`src/rtl/pipe_ctrl_pkg.sv`:
```
// pipe_ctrl_pkg: FSM state encoding and forwarding select codes for the pipeline controller
package pipe_ctrl_pkg;
    typedef enum logic [1:0] {
        RUN    = 2'd0,
        DRAIN  = 2'd1,
        HALTED = 2'd2
    } state_e;

    localparam logic [1:0] FWD_IDEX  = 2'b00;
    localparam logic [1:0] FWD_EXMEM = 2'b10;
    localparam logic [1:0] FWD_MEMWB = 2'b01;
endpackage

```
`src/rtl/pipe_ctrl_fwd_sel.sv`:
```
// pipe_ctrl_fwd_sel: forwarding source select for one EX operand, EX/MEM beats MEM/WB
module pipe_ctrl_fwd_sel
    import pipe_ctrl_pkg::*;
#(
    parameter int REGADDR_W     = 4,
    parameter int FWD_EN        = 1,
    parameter int ZERO_REG_HARD = 1
) (
    input  logic [REGADDR_W-1:0] src_i,
    input  logic [REGADDR_W-1:0] mem_rd_i,
    input  logic                 mem_reg_write_i,
    input  logic [REGADDR_W-1:0] wb_rd_i,
    input  logic                 wb_reg_write_i,
    output logic [1:0]           sel_o
);
    logic mem_hit, wb_hit;

    assign mem_hit = mem_reg_write_i && mem_rd_i == src_i && !(ZERO_REG_HARD != 0 && mem_rd_i == '0);
    assign wb_hit  = wb_reg_write_i && wb_rd_i == src_i && !(ZERO_REG_HARD != 0 && wb_rd_i == '0);
    assign sel_o   = (FWD_EN == 0) ? FWD_IDEX : mem_hit ? FWD_EXMEM : wb_hit ? FWD_MEMWB : FWD_IDEX;
endmodule

```
`src/rtl/pipe_ctrl.sv`:
```
// pipe_ctrl: hazard/forward/jump/halt control for the 5-stage CPU with DMEM wait,
// halt-drain FSM and saturating performance counters
module pipe_ctrl
    import pipe_ctrl_pkg::*;
#(
    parameter int REGADDR_W     = 4,
    parameter int CNT_W         = 32,
    parameter int DRAIN_DEPTH   = 3,
    parameter int FWD_EN        = 1,
    parameter int ZERO_REG_HARD = 1
) (
    input  logic                 clk,
    input  logic                 reset,
    input  logic [REGADDR_W-1:0] id_rs_i,
    input  logic [REGADDR_W-1:0] id_rt_i,
    input  logic                 id_uses_rs_i,
    input  logic                 id_uses_rt_i,
    input  logic                 id_jump_i,
    input  logic                 id_halt_i,
    input  logic [REGADDR_W-1:0] ex_rs_i,
    input  logic [REGADDR_W-1:0] ex_rt_i,
    input  logic [REGADDR_W-1:0] ex_rd_i,
    input  logic                 ex_reg_write_i,
    input  logic                 ex_mem_read_i,
    input  logic [REGADDR_W-1:0] mem_rd_i,
    input  logic                 mem_reg_write_i,
    input  logic [REGADDR_W-1:0] wb_rd_i,
    input  logic                 wb_reg_write_i,
    input  logic                 dmem_req_i,
    input  logic                 dmem_ready_i,
    input  logic                 retire_i,
    output logic                 pc_write_o,
    output logic                 if_id_write_o,
    output logic                 if_id_flush_o,
    output logic                 id_ex_flush_o,
    output logic                 pipe_hold_o,
    output logic [1:0]           forward_a_o,
    output logic [1:0]           forward_b_o,
    output logic                 halted_o,
    output logic [CNT_W-1:0]     cycle_cnt_o,
    output logic [CNT_W-1:0]     stall_cnt_o,
    output logic [CNT_W-1:0]     retire_cnt_o
);
    localparam int DW = (DRAIN_DEPTH < 2) ? 1 : $clog2(DRAIN_DEPTH + 1);

    state_e           state_q, state_d;
    logic [DW-1:0]    drain_q, drain_d;
    logic             halted_q;
    logic [CNT_W-1:0] cyc_q, stl_q, ret_q;
    logic [1:0]       sel_a, sel_b;
    logic             hold, raw, raw_rs, raw_rt, halt_go;

    function automatic logic hit(input logic we, input logic [REGADDR_W-1:0] rd, input logic [REGADDR_W-1:0] src);
        return we && rd == src && !(ZERO_REG_HARD != 0 && rd == '0);
    endfunction

    function automatic logic [CNT_W-1:0] sat_inc(input logic [CNT_W-1:0] v, input logic en);
        return (en && !(&v)) ? v + 1'b1 : v;
    endfunction

    pipe_ctrl_fwd_sel #(.REGADDR_W(REGADDR_W), .FWD_EN(FWD_EN), .ZERO_REG_HARD(ZERO_REG_HARD)) u_fwd_a (
        .src_i(ex_rs_i), .mem_rd_i(mem_rd_i), .mem_reg_write_i(mem_reg_write_i),
        .wb_rd_i(wb_rd_i), .wb_reg_write_i(wb_reg_write_i), .sel_o(sel_a)
    );

    pipe_ctrl_fwd_sel #(.REGADDR_W(REGADDR_W), .FWD_EN(FWD_EN), .ZERO_REG_HARD(ZERO_REG_HARD)) u_fwd_b (
        .src_i(ex_rt_i), .mem_rd_i(mem_rd_i), .mem_reg_write_i(mem_reg_write_i),
        .wb_rd_i(wb_rd_i), .wb_reg_write_i(wb_reg_write_i), .sel_o(sel_b)
    );

    // without forwarding every in-flight writer of an ID source must be waited out
    assign raw_rs = id_uses_rs_i && (hit(ex_mem_read_i, ex_rd_i, id_rs_i) || (FWD_EN == 0 &&
                    (hit(ex_reg_write_i, ex_rd_i, id_rs_i) || hit(mem_reg_write_i, mem_rd_i, id_rs_i) ||
                     hit(wb_reg_write_i, wb_rd_i, id_rs_i))));
    assign raw_rt = id_uses_rt_i && (hit(ex_mem_read_i, ex_rd_i, id_rt_i) || (FWD_EN == 0 &&
                    (hit(ex_reg_write_i, ex_rd_i, id_rt_i) || hit(mem_reg_write_i, mem_rd_i, id_rt_i) ||
                     hit(wb_reg_write_i, wb_rd_i, id_rt_i))));
    assign raw     = raw_rs || raw_rt;
    assign hold    = dmem_req_i && !dmem_ready_i;
    assign halt_go = id_halt_i && state_q == RUN && !hold && !raw && !id_jump_i;

    assign forward_a_o  = reset ? FWD_IDEX : sel_a;
    assign forward_b_o  = reset ? FWD_IDEX : sel_b;
    assign halted_o     = halted_q;
    assign cycle_cnt_o  = cyc_q;
    assign stall_cnt_o  = stl_q;
    assign retire_cnt_o = ret_q;

    always_comb begin
        pc_write_o    = 1'b0;
        if_id_write_o = 1'b0;
        if_id_flush_o = 1'b0;
        id_ex_flush_o = 1'b0;
        pipe_hold_o   = 1'b0;
        if (reset) begin
            if_id_flush_o = 1'b1;
            id_ex_flush_o = 1'b1;
        end else if (hold) begin
            pipe_hold_o = 1'b1;
        end else if (state_q != RUN || raw) begin
            id_ex_flush_o = 1'b1;
        end else if (id_jump_i) begin
            pc_write_o    = 1'b1;
            if_id_flush_o = 1'b1;
            id_ex_flush_o = 1'b1;
        end else if (id_halt_i) begin
            id_ex_flush_o = 1'b1;
        end else begin
            pc_write_o    = 1'b1;
            if_id_write_o = 1'b1;
        end
    end

    always_comb begin
        state_d = state_q;
        drain_d = drain_q;
        if (halt_go) begin
            state_d = DRAIN;
            drain_d = DW'(DRAIN_DEPTH);
        end else if (state_q == DRAIN && !hold) begin
            drain_d = drain_q - DW'(1);
            state_d = (drain_q <= DW'(1)) ? HALTED : DRAIN;
        end
    end

    always_ff @(posedge clk) begin
        if (reset) begin
            state_q  <= RUN;
            drain_q  <= '0;
            halted_q <= 1'b0;
            cyc_q    <= '0;
            stl_q    <= '0;
            ret_q    <= '0;
        end else begin
            state_q  <= state_d;
            drain_q  <= drain_d;
            halted_q <= state_d == HALTED;
            cyc_q    <= sat_inc(cyc_q, state_q != HALTED);
            stl_q    <= sat_inc(stl_q, hold || raw);
            ret_q    <= sat_inc(ret_q, retire_i);
        end
    end
endmodule

```
`config.mk`:
```
export PLATFORM = ihp-sg13g2
export DESIGN_NAME = pipe_ctrl
export DESIGN_NICKNAME = d
export VERILOG_FILES = /design/src/rtl/pipe_ctrl_pkg.sv /design/src/rtl/pipe_ctrl_fwd_sel.sv /design/src/rtl/pipe_ctrl.sv
export SDC_FILE = /design/constraint.sdc
export NUM_CORES = 1
export LEC_CHECK = 0
export BUFFER_PORTS_ARGS = -buffer_cell sg13g2_buf_1
export CORE_MARGIN = 22
export CORE_UTILIZATION = 55
export DETAILED_ROUTE_END_ITERATION = 8
export GPL_TIMING_DRIVEN = 0
export PLACE_DENSITY_LB_ADDON = 0.08
export SLEW_MARGIN = 10
export SYNTH_ARGS = -nofsm -noshare
export SYNTH_HDL_FRONTEND = slang
export SYNTH_SLANG_ARGS = --single-unit
```
`constraint.sdc`:
```
create_clock -name clk -period 2.7 [get_ports clk]
set_clock_uncertainty 0.15 [all_clocks]
set_input_delay 0 -clock clk [delete_from_list [all_inputs] [get_ports clk]]
set_output_delay 0 -clock clk [all_outputs]
set_load 0.02 [all_outputs]
```
Word-level counts from Yosys, hierarchy flattened
Index checks and enable logic that the tools add are counted.

word-level totals
  register bits = 101
  bits of input ports = 41
  output and inout bits = 106
  word-level logic and storage cells = 96

operators by class
  add/subtract/negate cells = 4
  order comparisons = 1
  eq/ne operators = 9
  mux-type cells = 31
  reductions and logical operators = 45

operators by type and width
  operator               count
  $add 32x1->32 const B  3
  $reduce_and 32->1      3
  $eq 4x4->1             6
  $logic_and 1x1->1      23
  $mux 1                 22
  $mux 2                 9
  $logic_not 4->1        3
  $logic_not 1->1        10
  $reduce_bool 2->1      2
  $logic_or 1x1->1       3
  $eq 2x1->1 const B     1
  $eq 2x2->1 const B     1
  $le 2x1->1 const B     1
  $logic_not 2->1        1
  $ne 2x2->1 const B     1
  $sub 2x1->2 const B    1

Longest topological paths before layout
Gate-level depths: netlist (run 1).

  depth after elaboration = 10
  depth in mapped cells = 7
  gate-level depth less buffers = 5

Cells and area by module
From an unflattened synthesis (run 1), not the netlist that was laid out.

second synthesis, totals
  cell total of the unflattened synthesis = 716
  area total of the unflattened synthesis = 11242.0 um2

by module, submodules not included
  module             instances  cells each  area each (um2)  sequential area each (um2)
  pipe_ctrl          1          680         10813.8          4947.9
  pipe_ctrl_fwd_sel  2          18          214.1            0.0

Worst setup path before layout (run 1)
No wires, ideal clock.

  path kind = register to register
  from = register ret_q[9], in the netlist retire_cnt_o[9]
  to = register ret_q[23], in the netlist retire_cnt_o[23]
  library setup time = 0.122 ns
  data arrival time = 1.273 ns
  required time = 2.428 ns
  slack = 1.155 ns
  stages on the path, launching flop included = 8
  buffers on the path = 2
  clock period less this slack = 1.545 ns
  cells stage by stage = dfrbpq_1 > and4_1 > buf_1 > nand4_1 > or2_1 > buf_1 > nor4_1 > mux2_1

on the way
  cells in the longest elaborated chain, start to end = 3
  elaborated cells on any way between the ends = 4
  those cells by class = 1 x add/sub; 3 x reduce/logical

ends and longest elaborated chain
  what                                                                   RTL line          source
  start: declaration                                                     pipe_ctrl.sv:49   logic [CNT_W-1:0] cyc_q, stl_q, ret_q;
  start signal: assignment                                               pipe_ctrl.sv:140  ret_q <= sat_inc(ret_q, retire_i);
  parallel branches: the longest is 3 deep, another holds $add 32x1->32  n/a

Several ways; the timed one is not identified.
A chain may end at the register's enable or synchronous reset.

Worst setup path after layout (run 1)
  from = register stl_q[9], in the netlist stall_cnt_o[9]
  to = register stl_q[8], in the netlist stall_cnt_o[8]

on the way
  cells in the longest elaborated chain, start to end = 3

ends and longest elaborated chain
  what                      RTL line          source
  start: declaration        pipe_ctrl.sv:49
  start signal: assignment  pipe_ctrl.sv:139  stl_q <= sat_inc(stl_q, hold || raw);
  $reduce_and 32->1         pipe_ctrl.sv:58   return (en && !(&v)) ? v + 1'b1 : v;
  $logic_not 1->1           pipe_ctrl.sv:58
  $logic_and 1x1->1         pipe_ctrl.sv:58

No other way between the ends.

==> qor.yml, run 1 <==
hold_ws_ns: 0.0467
synth_area_sq_um: 11300
seqPwrFrac_pct: 57.3
maxCapViolCount: 0
antenna_found_initial: 0
violations: "max-fanout violations"
max-vdd-ir-drop_mv: 8.01
tightest_slew_ns: 0.371
vias: 6038
drt_wl_total_um: 25400
clk_pin_slew_ns: 0.03
crit_path_end_kind: "flip-flop"
switching_power_mw: 0.576
crit_path_start: "stall_cnt_o[9]"
syn_inst: 719
p_int_mw: 3.01
ctsResizeCount: 0
via_per_inst: 5.89
synth_compound_area_share_pct: 7.42
drt_pass1_iterations: 5
grt_pass1_wl_um: 39600
die_y_um: 187
hold_start: "dmem_req_i"
critical_path_class: "flip-flop to flip-flop"
fin_crit_ns: 1.93
setup_viol: 0
post_drt_wl_per_cell_um: 24.8
postRouteAntennaNets: 0
grt_overflow: 0
synth_warnings: 1
io_buffers: 144
ys_ff_latch: 101
worstPathCellList: "nand4_1, or4_1, nor4_2, buf_8, buf_1, nor3_2, mux2_1"
grt_pass1_vias: 5955
drt_iter0_drc: 407
regArea_sq_um: 4950
taps: 0
synth_xor_area_share_pct: 3.33
dieArea_sq_um: 35200
synthFlopType: "dfrbpq_1"
clk_latency_ns: 0.29
io_pins: 147
clock_path_buffers: 2
layout-drive-gt1-share_pct: 5.46
numCtsBuffers: 17
power_frac_comb_pct: 5.0
synth_comb_area_leader: "simple AND/OR/NAND/NOR gates"
relSlewSlack_pct: 85.2
dpl_cell_area_sq_um: 13300
r2r-start: "stall_cnt_o[9]"
drc: 0
cts_tree: "built"
fin_crit_sh_pct: 71.6
power_density_nw_per_um2: 252
slowest_stage: "or4_1"
postSynthAreaPerCell_sq_um: 15.7
track_usage_pct: 9.54
yosys.area_share.simple_pct: 31.8
fin_area_sq_um: 14200
multi_input_area_sq_um: 5690
p_clk_share_pct: 37.7
root_buffer: "buf_8"
arrival_ns: 1.96
hold_viol_final: 0
grt_setup_unrepaired: "false"
gp_congestion: 0.578
startpoint_type: "flip-flop"
worstPathRequired_ns: 2.72
rows: 37
worstPathMaxFanout: 8
switching_share_pct: 16.1
status: "finished, violations left"
dp_hpwl_um: 20500
core_sq_um: 20000
leakage_nw: 438
antenna-diode-count: 0
synth_cell_types: 36
cts_sinks: 101
totalPowerFinal_mw: 3.58
cts_hold_buf: 5
cts_setup_buffers: 0
ys_seq_area_share_pct: 43.7
clock.fmax_mhz: 517
setup_tns_ns: 0
die_w_um: 187
hold_class: "input port to flip-flop"
drv_fanout: 1
htreeDepth: 4
floorplan.initialDensity_pct: 56.6
final_nets: 1057
synth.area.mux_share_pct: 7.69
num-fill-cells: 948
slowest_delay_ns: 0.30
area_delta_synth_final_pct: 25.4
grt_max_degree: 17
slew_viol_final: 0
## synthesized netlist by cell type, types with 28 or more instances
cell type / instances / share of area [%]
nor2b_1: 41 / 3.3
nor2_1: 83 / 5.3
a21oi_1: 49 / 3.9
nand3_1: 31 / 2.5
dfrbpq_1: 101 / 44
mux2_1: 48 / 7.7
nor3_1: 39 / 3.1
o21ai_1: 36 / 2.9
buf_1: 28 / 1.8
inv_1: 36 / 1.7
nand4_1: 35 / 3.4
nand2_1: 30 / 1.9
## sequential cells by signal (all words and copies together), names as in the netlist
name and flops:
cycle_cnt_o 32, halted_o 1, drain_q 2, retire_cnt_o 32, state_q 2, stall_cnt_o 32
## cell usage in the layout, fill, tap and decap left out, types with 13 or more instances in the layout
cell type  synthesis  final
buf_1             28    201
dfrbpq_1         101    101
tiehi              1    101
nor2_1            83     83
a21oi_1           49     49
mux2_1            48     48
inv_1             36     47
nor2b_1           41     41
nor3_1            39     39
o21ai_1           36     36
nand4_1           35     35
nand3_1           31     31
nand2_1           30     30
nor4_1            25     25
or3_1             25     25
xnor2_1           17     17
buf_16             0     16
and4_1            13     13
## worst paths after layout
path	endpoint	slack, ns	depth (start not counted)
setup / recovery	stall_cnt_o[8]	0.77	7
hold / removal	drain_q[0]	0.05	5
setup reg to reg	stall_cnt_o[8]	0.77	7
hold reg to reg	retire_cnt_o[29]	0.15	2
## power groups by stage
stage	sequential, mW	combinational, mW	clock [mW]
floorplan	2.08	0.102	0
global placement	2.07	0.158	0
detailed placement	2.07	0.172	0
CTS	2.05	0.177	1.37
global route	2.05	0.199	1.43
finish	2.05	0.179	1.35
## cell type report
| cell class | count | share of cell area, % |
|---|---|---|
| inverters | 36 | 1.38 |
| multi-input cells | 533 | 40.1 |
| repair buffers | 178 | 9.42 |
| plain buffers | 48 | 3.41 |
| flip-flops and latches | 101 | 34.9 |
| tie cells | 101 | 5.16 |
| clock buffers | 17 | 5.28 |
| clock inverters | 11 | 0.422 |
## per-stage QoR
step | setup slack [ns] | std cells | util [%]
finish | 0.766 | 1025 | 71.0
global route | 0.683 | 1025 | 71.0
CTS | 0.784 | 1025 | 71.0
detailed placement | 0.803 | 992 | 66.5
global placement | 1.04 | 963 | 65.5
floorplan | 1.16 | 819 | -
## worst max-delay path: cells and delay by family, from the launching register on
family | cells | cell delay, ns
AND/OR/NAND/NOR | 4 | 0.93
buffers and inverters | 2 | 0.36
flip-flops | 1 | 0.23
multiplexers | 1 | 0.14
## cells by family after synthesis
family,Yosys count
and+or+nand+nor,369
DFF,101
AOI/OAI and AO/OA,90
buffers and inverters,84
muxes,48
xor gates and xnor gates,26
other,1
## per-layer routing
| layer | wire length (um) | share of wire, % | vias to the layer above | global-route usage [%] |
|---|---|---|---|---|
| Metal3 | 10400 | 41 | 180 | 14.0 |
| Metal1 | - | - | 3122 | - |
| Metal2 | 14000 | 55 | 2733 | 25.4 |
| Metal4 | 1020 | 4.0 | 3 | 0.164 |
| Metal5 | 15 | 0.059 | - | 0 |
(Power assumes the default switching activity.)
==> run 2, diff against run 1 <==
Clock period 2.7 ns to 2 ns, I/O delays scaled along.
==> run 2 against run 1 <==
  * The run still ends with max-fanout violations unresolved
  * Utilization did not move
  * Largest cell class unchanged
  * Sequential share of layout area unchanged
  * Register-to-register slack worse by 0.67 ns
  * Flip-flop and latch count stayed put
  * Clock-buffer cell count stayed put
  * Die area did not move
  * Cell count unchanged
==> qor.yml, run 2 (synthesized netlist as in run 1, its figures left out) <==
status: "finished, violations left"
violations: "max-fanout violations"
area_delta_synth_final_pct: 25.4  # unchanged
root_buffer: "buf_8"
floorplan.initialDensity_pct: 56.6  # unchanged
pre_cts_slack_ns: 0.103  # -0.700 ns
worstPathCellList: "nand4_1, or4_1, nor4_2, buf_8, buf_1, nor3_2, mux2_1"
grt_pass1_wl_um: 39600  # unchanged
slowest_stage: "or4_1"
clk_latency_ns: 0.29  # about the same
vias: 6031  # -0.12%
clock_path_buffers: 2  # unchanged
r2r_slack_ns: 0.1  # -0.67 ns
htreeDepth: 4  # unchanged
postRouteAntennaNets: 0  # unchanged
reg2reg_to: "stall_cnt_o[8]"
grt_pass1_vias: 5955  # unchanged
crit_path_start: "stall_cnt_o[9]"
ctsResizeCount: 0  # unchanged
hold_class: "input port to flip-flop"
antenna-diode-count: 0  # unchanged
totalPowerFinal_mw: 4.84  # +35%
maxCapViolCount: 0  # unchanged
leakage_nw: 438  # unchanged
setup_tns_ns: 0  # unchanged
post_drt_wl_per_cell_um: 24.8  # about the same
metal4WireLength_um: 1020  # -0.39%
core_sq_um: 20000  # unchanged
gp_congestion: 0.578  # unchanged
hold_start: "dmem_req_i"
final_cell_count_no_fill: 1025  # unchanged
rows: 37  # unchanged
hold_viol_final: 0  # unchanged
drt_wl_total_um: 25400  # about the same
fin_crit_ns: 1.90  # -0.0304 ns
clk_pin_slew_ns: 0.03  # about the same
tightest_slew_ns: 0.371  # unchanged
die_w_um: 187  # unchanged
cts_setup_buffers: 0  # unchanged
mostFrequentLayoutCell: "buf_1"
final_nets: 1057  # unchanged
dp_hpwl_um: 20500  # unchanged
drc: 0  # unchanged
io_buffers: 144  # unchanged
drt_pass1_iterations: 5  # unchanged
drv_fanout: 1  # unchanged
slew_viol_final: 0  # unchanged
via_per_inst: 5.88  # -0.12%
cts_tree: "built"
min_delay_path_depth: 5  # unchanged
grt_max_degree: 17  # unchanged
drt_iter0_drc: 407  # unchanged
top_layer: "Metal5"
cts_sinks: 101  # unchanged
track_usage_pct: 9.54  # unchanged
max-vdd-ir-drop_mv: 10.8  # +35%
wl_metal3_um: 10400  # about the same
min_to: "drain_q[0]"
worstPathMaxFanout: 8  # unchanged
reg2reg_depth: 7  # unchanged
setup_viol: 0  # unchanged
setup_slack_ns: 0.0967  # -0.670 ns
dp.cells: 992  # unchanged
clock.fmax_mhz: 525  # +1.6%
dieArea_sq_um: 35200  # unchanged
crit_path_end_kind: "flip-flop"
r2r-start: "stall_cnt_o[9]"
taps: 0  # unchanged
worstPathRequired_ns: 2.02  # -0.70 ns
final_cell_mix: "buf_1, dfrbpq_1, tiehi, nor2_1, a21oi_1"
io_pins: 147  # unchanged
relSlewSlack_pct: 85.2  # unchanged
antenna_found_initial: 0  # unchanged
grt_setup_unrepaired: "false"
metal2_length_um: 14000  # about the same
grt_overflow: 0  # unchanged
layout-drive-gt1-share_pct: 5.46  # unchanged
slowest_delay_ns: 0.30  # about the same
startpoint_type: "flip-flop"
power_density_nw_per_um2: 341  # +35%
fin_crit_sh_pct: 95.2  # +24 points
arrival_ns: 1.93  # -0.03 ns
critical_path_class: "flip-flop to flip-flop"
die_y_um: 187  # unchanged
numCtsBuffers: 17  # unchanged
==> run 2: power by group <==
| group | internal, mW | switching, mW |
|---|---|---|
| registers | 2.76 | 0.0125 |
| clock network | 1.21 | 0.610 |
| logic | 0.0870 | 0.155 |
| total | 4.06 | 0.778 |
==> run 2: through the flow <==
step	hold WS, ns	instance area (sq um)	util (%)
3_3_place_gp	0.0828	13100	65.5
6_report	0.0467	14200	71.0
4_1_cts	0.0391	14200	71.0
2_1_floorplan	-0.0855	12000	-
3_5_place_dp	0.0799	13300	66.5
5_1_grt	0.0933	14200	71.0
==> run 2: cell type report <==
class                           instances  area [sq um]
Sequential cell                       101          4950
Tie cell                              101           733
Timing Repair Buffer                  178          1340
Clock buffer                           17           749
Multi-Input combinational cell        533          5690
Inverter                               36           196
Clock inverter                         11          59.9
Fill cell                             948          5810
Buffer                                 48           484
==> run 2: worst max path at each step <==
stage	end	slack, ns
6_report	stall_cnt_o[8]	0.1
5_1_grt	stall_cnt_o[8]	0.01
4_1_cts	stall_cnt_o[8]	0.08
3_5_place_dp	stall_cnt_o[6]	0.10
3_3_place_gp	retire_cnt_o[23]	0.34
2_1_floorplan	retire_cnt_o[23]	0.46
==> run 2: layer usage <==
layer,vias to the layer above,GRT usage [%]
Metal4,3,0.164
Metal1,3122,-
Metal5,-,0
Metal2,2730,25.4
Metal3,176,14.0
==> run 2: timing repair <==
action | CTS | global route
hold endpoints to repair | 9 | 0
endpoints found under the setup margin | 0 | 5
hold buffers | 5 | 0
==> run 2: critical path, delay by kind of cell (launching register included) <==
family                 cells  cell delay (ns)
buffers and inverters      2             0.36
DFF                        1             0.23
muxes                      1             0.14
and+or+nand+nor            4             0.91
==> run 3, diff against run 2 <==
Settings changed: CTS_BUF_LIST set to sg13g2_buf_8.
==> run 3 against run 2 <==
  * The flow still finishes with violations (max-fanout violations)
  * Worst hold slack worse by 0.031 ns
  * Fmax is 0.76% higher
  * Cell count hardly changed
  * Die area stayed put
  * Sequential power hardly changed
  * Combinational power hardly changed
  * Register-to-register slack hardly changed
  * Global-route usage is 0.16 points lower
  * Critical path depth stayed put
  * Worst setup slack better by 0.014 ns
  * Critical path type unchanged
  * Critical endpoint unchanged
==> qor.yml, run 3 (synthesized netlist as in run 1, its figures left out) <==
worstPathRequired_ns: 1.96  # -0.06 ns
dpl_cell_area_sq_um: 13300  # unchanged
worstPathCellList: "nand4_1, or4_1, nor4_2, buf_8, buf_1, nor3_2, mux2_1"
rows: 37  # unchanged
startpoint_type: "flip-flop"
fin_area_sq_um: 13800  # -2.6%
drt_pass1_iterations: 5  # unchanged
dieArea_sq_um: 35200  # unchanged
num-fill-cells: 991  # +4.5%
grt_pass1_vias: 5920  # -0.59%
dp_hpwl_um: 20500  # unchanged
clock_path_buffers: 2  # unchanged
numCtsBuffers: 17  # unchanged
crit_path_end_kind: "flip-flop"
drt_wl_total_um: 25200  # -0.92%
area_delta_synth_final_pct: 22.1
p_int_mw: 3.48  # -14%
relSlewSlack_pct: 85.6  # +0.38 points
slowest_stage: "or4_1"
tightest_slew_ns: 0.361  # -0.00941 ns
final_util_pct: 69.1  # -1.8 points
cts_sinks: 101  # unchanged
regArea_sq_um: 4950  # unchanged
final_cell_mix: "buf_1, dfrbpq_1, tiehi, nor2_1, a21oi_1"
die_y_um: 187  # unchanged
power_frac_comb_pct: 5.8  # +0.8 points
violations: "max-fanout violations"
vias: 6001  # -0.50%
final_nets: 1056  # -0.095%
post_drt_wl_per_cell_um: 24.6  # -0.82%
clock.fmax_mhz: 529  # +0.76%
drv_fanout: 1  # unchanged
slowest_delay_ns: 0.29  # about the same
leakage_nw: 447  # +1.9%
status: "finished, violations left"
slew_viol_final: 0  # unchanged
p_clk_share_pct: 27.6  # -10 points
clk_latency_ns: 0.23  # -0.06 ns
antenna-diode-count: 0  # unchanged
drt_iter0_drc: 381  # -6.4%
ctsResizeCount: 0  # unchanged
switching_share_pct: 16.3  # +0.17 points
critical_path_class: "flip-flop to flip-flop"
gp_congestion: 0.578  # unchanged
switching_power_mw: 0.675  # -13%
layout-drive-gt1-share_pct: 5.47  # about the same
dp.cells: 992  # unchanged
track_usage_pct: 9.38  # -0.16 points
fin_crit_sh_pct: 94.4  # -0.72 points
hold_ws_ns: 0.0153  # -0.0314 ns
clk_pin_slew_ns: 0.03  # about the same
totalPowerFinal_mw: 4.15  # -14%
power_density_nw_per_um2: 300  # -12%
drc: 0  # unchanged
grt_overflow: 0  # unchanged
setup_viol: 0  # unchanged
max-vdd-ir-drop_mv: 7.41  # -32%
pre_cts_slack_ns: 0.103  # unchanged
maxCapViolCount: 0  # unchanged
mostFrequentLayoutCell: "buf_1"
seqPwrFrac_pct: 66.6  # +9.3 points
postRouteAntennaNets: 0  # unchanged
die_w_um: 187  # unchanged
grt_pass1_wl_um: 39000  # -1.4%
arrival_ns: 1.85  # -0.08 ns
setup_tns_ns: 0  # unchanged
hold_class: "input port to flip-flop"
taps: 0  # unchanged
worstPathMaxFanout: 8  # unchanged
fin_crit_ns: 1.89  # -0.0144 ns
htreeDepth: 4  # unchanged
multi_input_area_sq_um: 5690  # unchanged
core_sq_um: 20000  # unchanged
io_pins: 147  # unchanged
via_per_inst: 5.86  # -0.40%
grt_max_degree: 17  # unchanged
antenna_found_initial: 0  # unchanged
io_buffers: 144  # unchanged
setup_slack_ns: 0.111  # +0.0144 ns
floorplan.initialDensity_pct: 56.6  # unchanged
root_buffer: "buf_8"
grt_setup_unrepaired: "false"
cts_tree: "built"
final_cell_count_no_fill: 1024  # -0.098%
hold_viol_final: 0  # unchanged
run 3: worst max-delay path: cells and delay by family (launching register included):
family / cells / cell delay, ns
and+or+nand+nor: 4 / 0.89
buffers and inverters: 2 / 0.36
DFF: 1 / 0.23
muxes: 1 / 0.14
run 3: what timing repair did:
item,4_1_cts,5_1_grt
setup endpoints to repair,0,7
hold buffers,4,0
setup buffers,0,0
endpoints found under the hold margin,9,0
run 3: area by class of cell:
type / instances / share of cell area, %
plain buffers: 48 / 3.50
clock inverters: 11 / 0.433
inverters: 36 / 1.42
clock buffers: 17 / 2.90
flip-flops and latches: 101 / 35.8
repair buffers: 177 / 9.55
tie cells: 101 / 5.30
multi-input cells: 533 / 41.1
run 3: path summary, 6_finish.rpt:
kind | startpoint | end | slack [ns] | cells after the start
max reg2reg | stall_cnt_o[9] | stall_cnt_o[8] | 0.11 | 7
max | stall_cnt_o[9] | stall_cnt_o[8] | 0.11 | 7
min reg2reg | retire_cnt_o[29] | retire_cnt_o[29] | 0.15 | 2
min | dmem_req_i | drain_q[0] | 0.02 | 4
run 3: power by group through the flow:
stage | registers (mW) | clock network, mW | logic [mW]
floorplan | 2.80 | 0 | 0.137
global placement | 2.80 | 0 | 0.213
detailed placement | 2.80 | 0 | 0.232
CTS | 2.77 | 1.17 | 0.238
finish | 2.77 | 1.15 | 0.240
global route | 2.77 | 1.24 | 0.267
run 3: per-layer routing:
| layer | routed length (um) | track usage [%] | share of wire, % |
|---|---|---|---|
| Metal5 | 44 | 0 | 0.17 |
| Metal4 | 1010 | 0.390 | 4.0 |
| Metal3 | 10400 | 13.7 | 41 |
| Metal2 | 13700 | 24.8 | 55 |
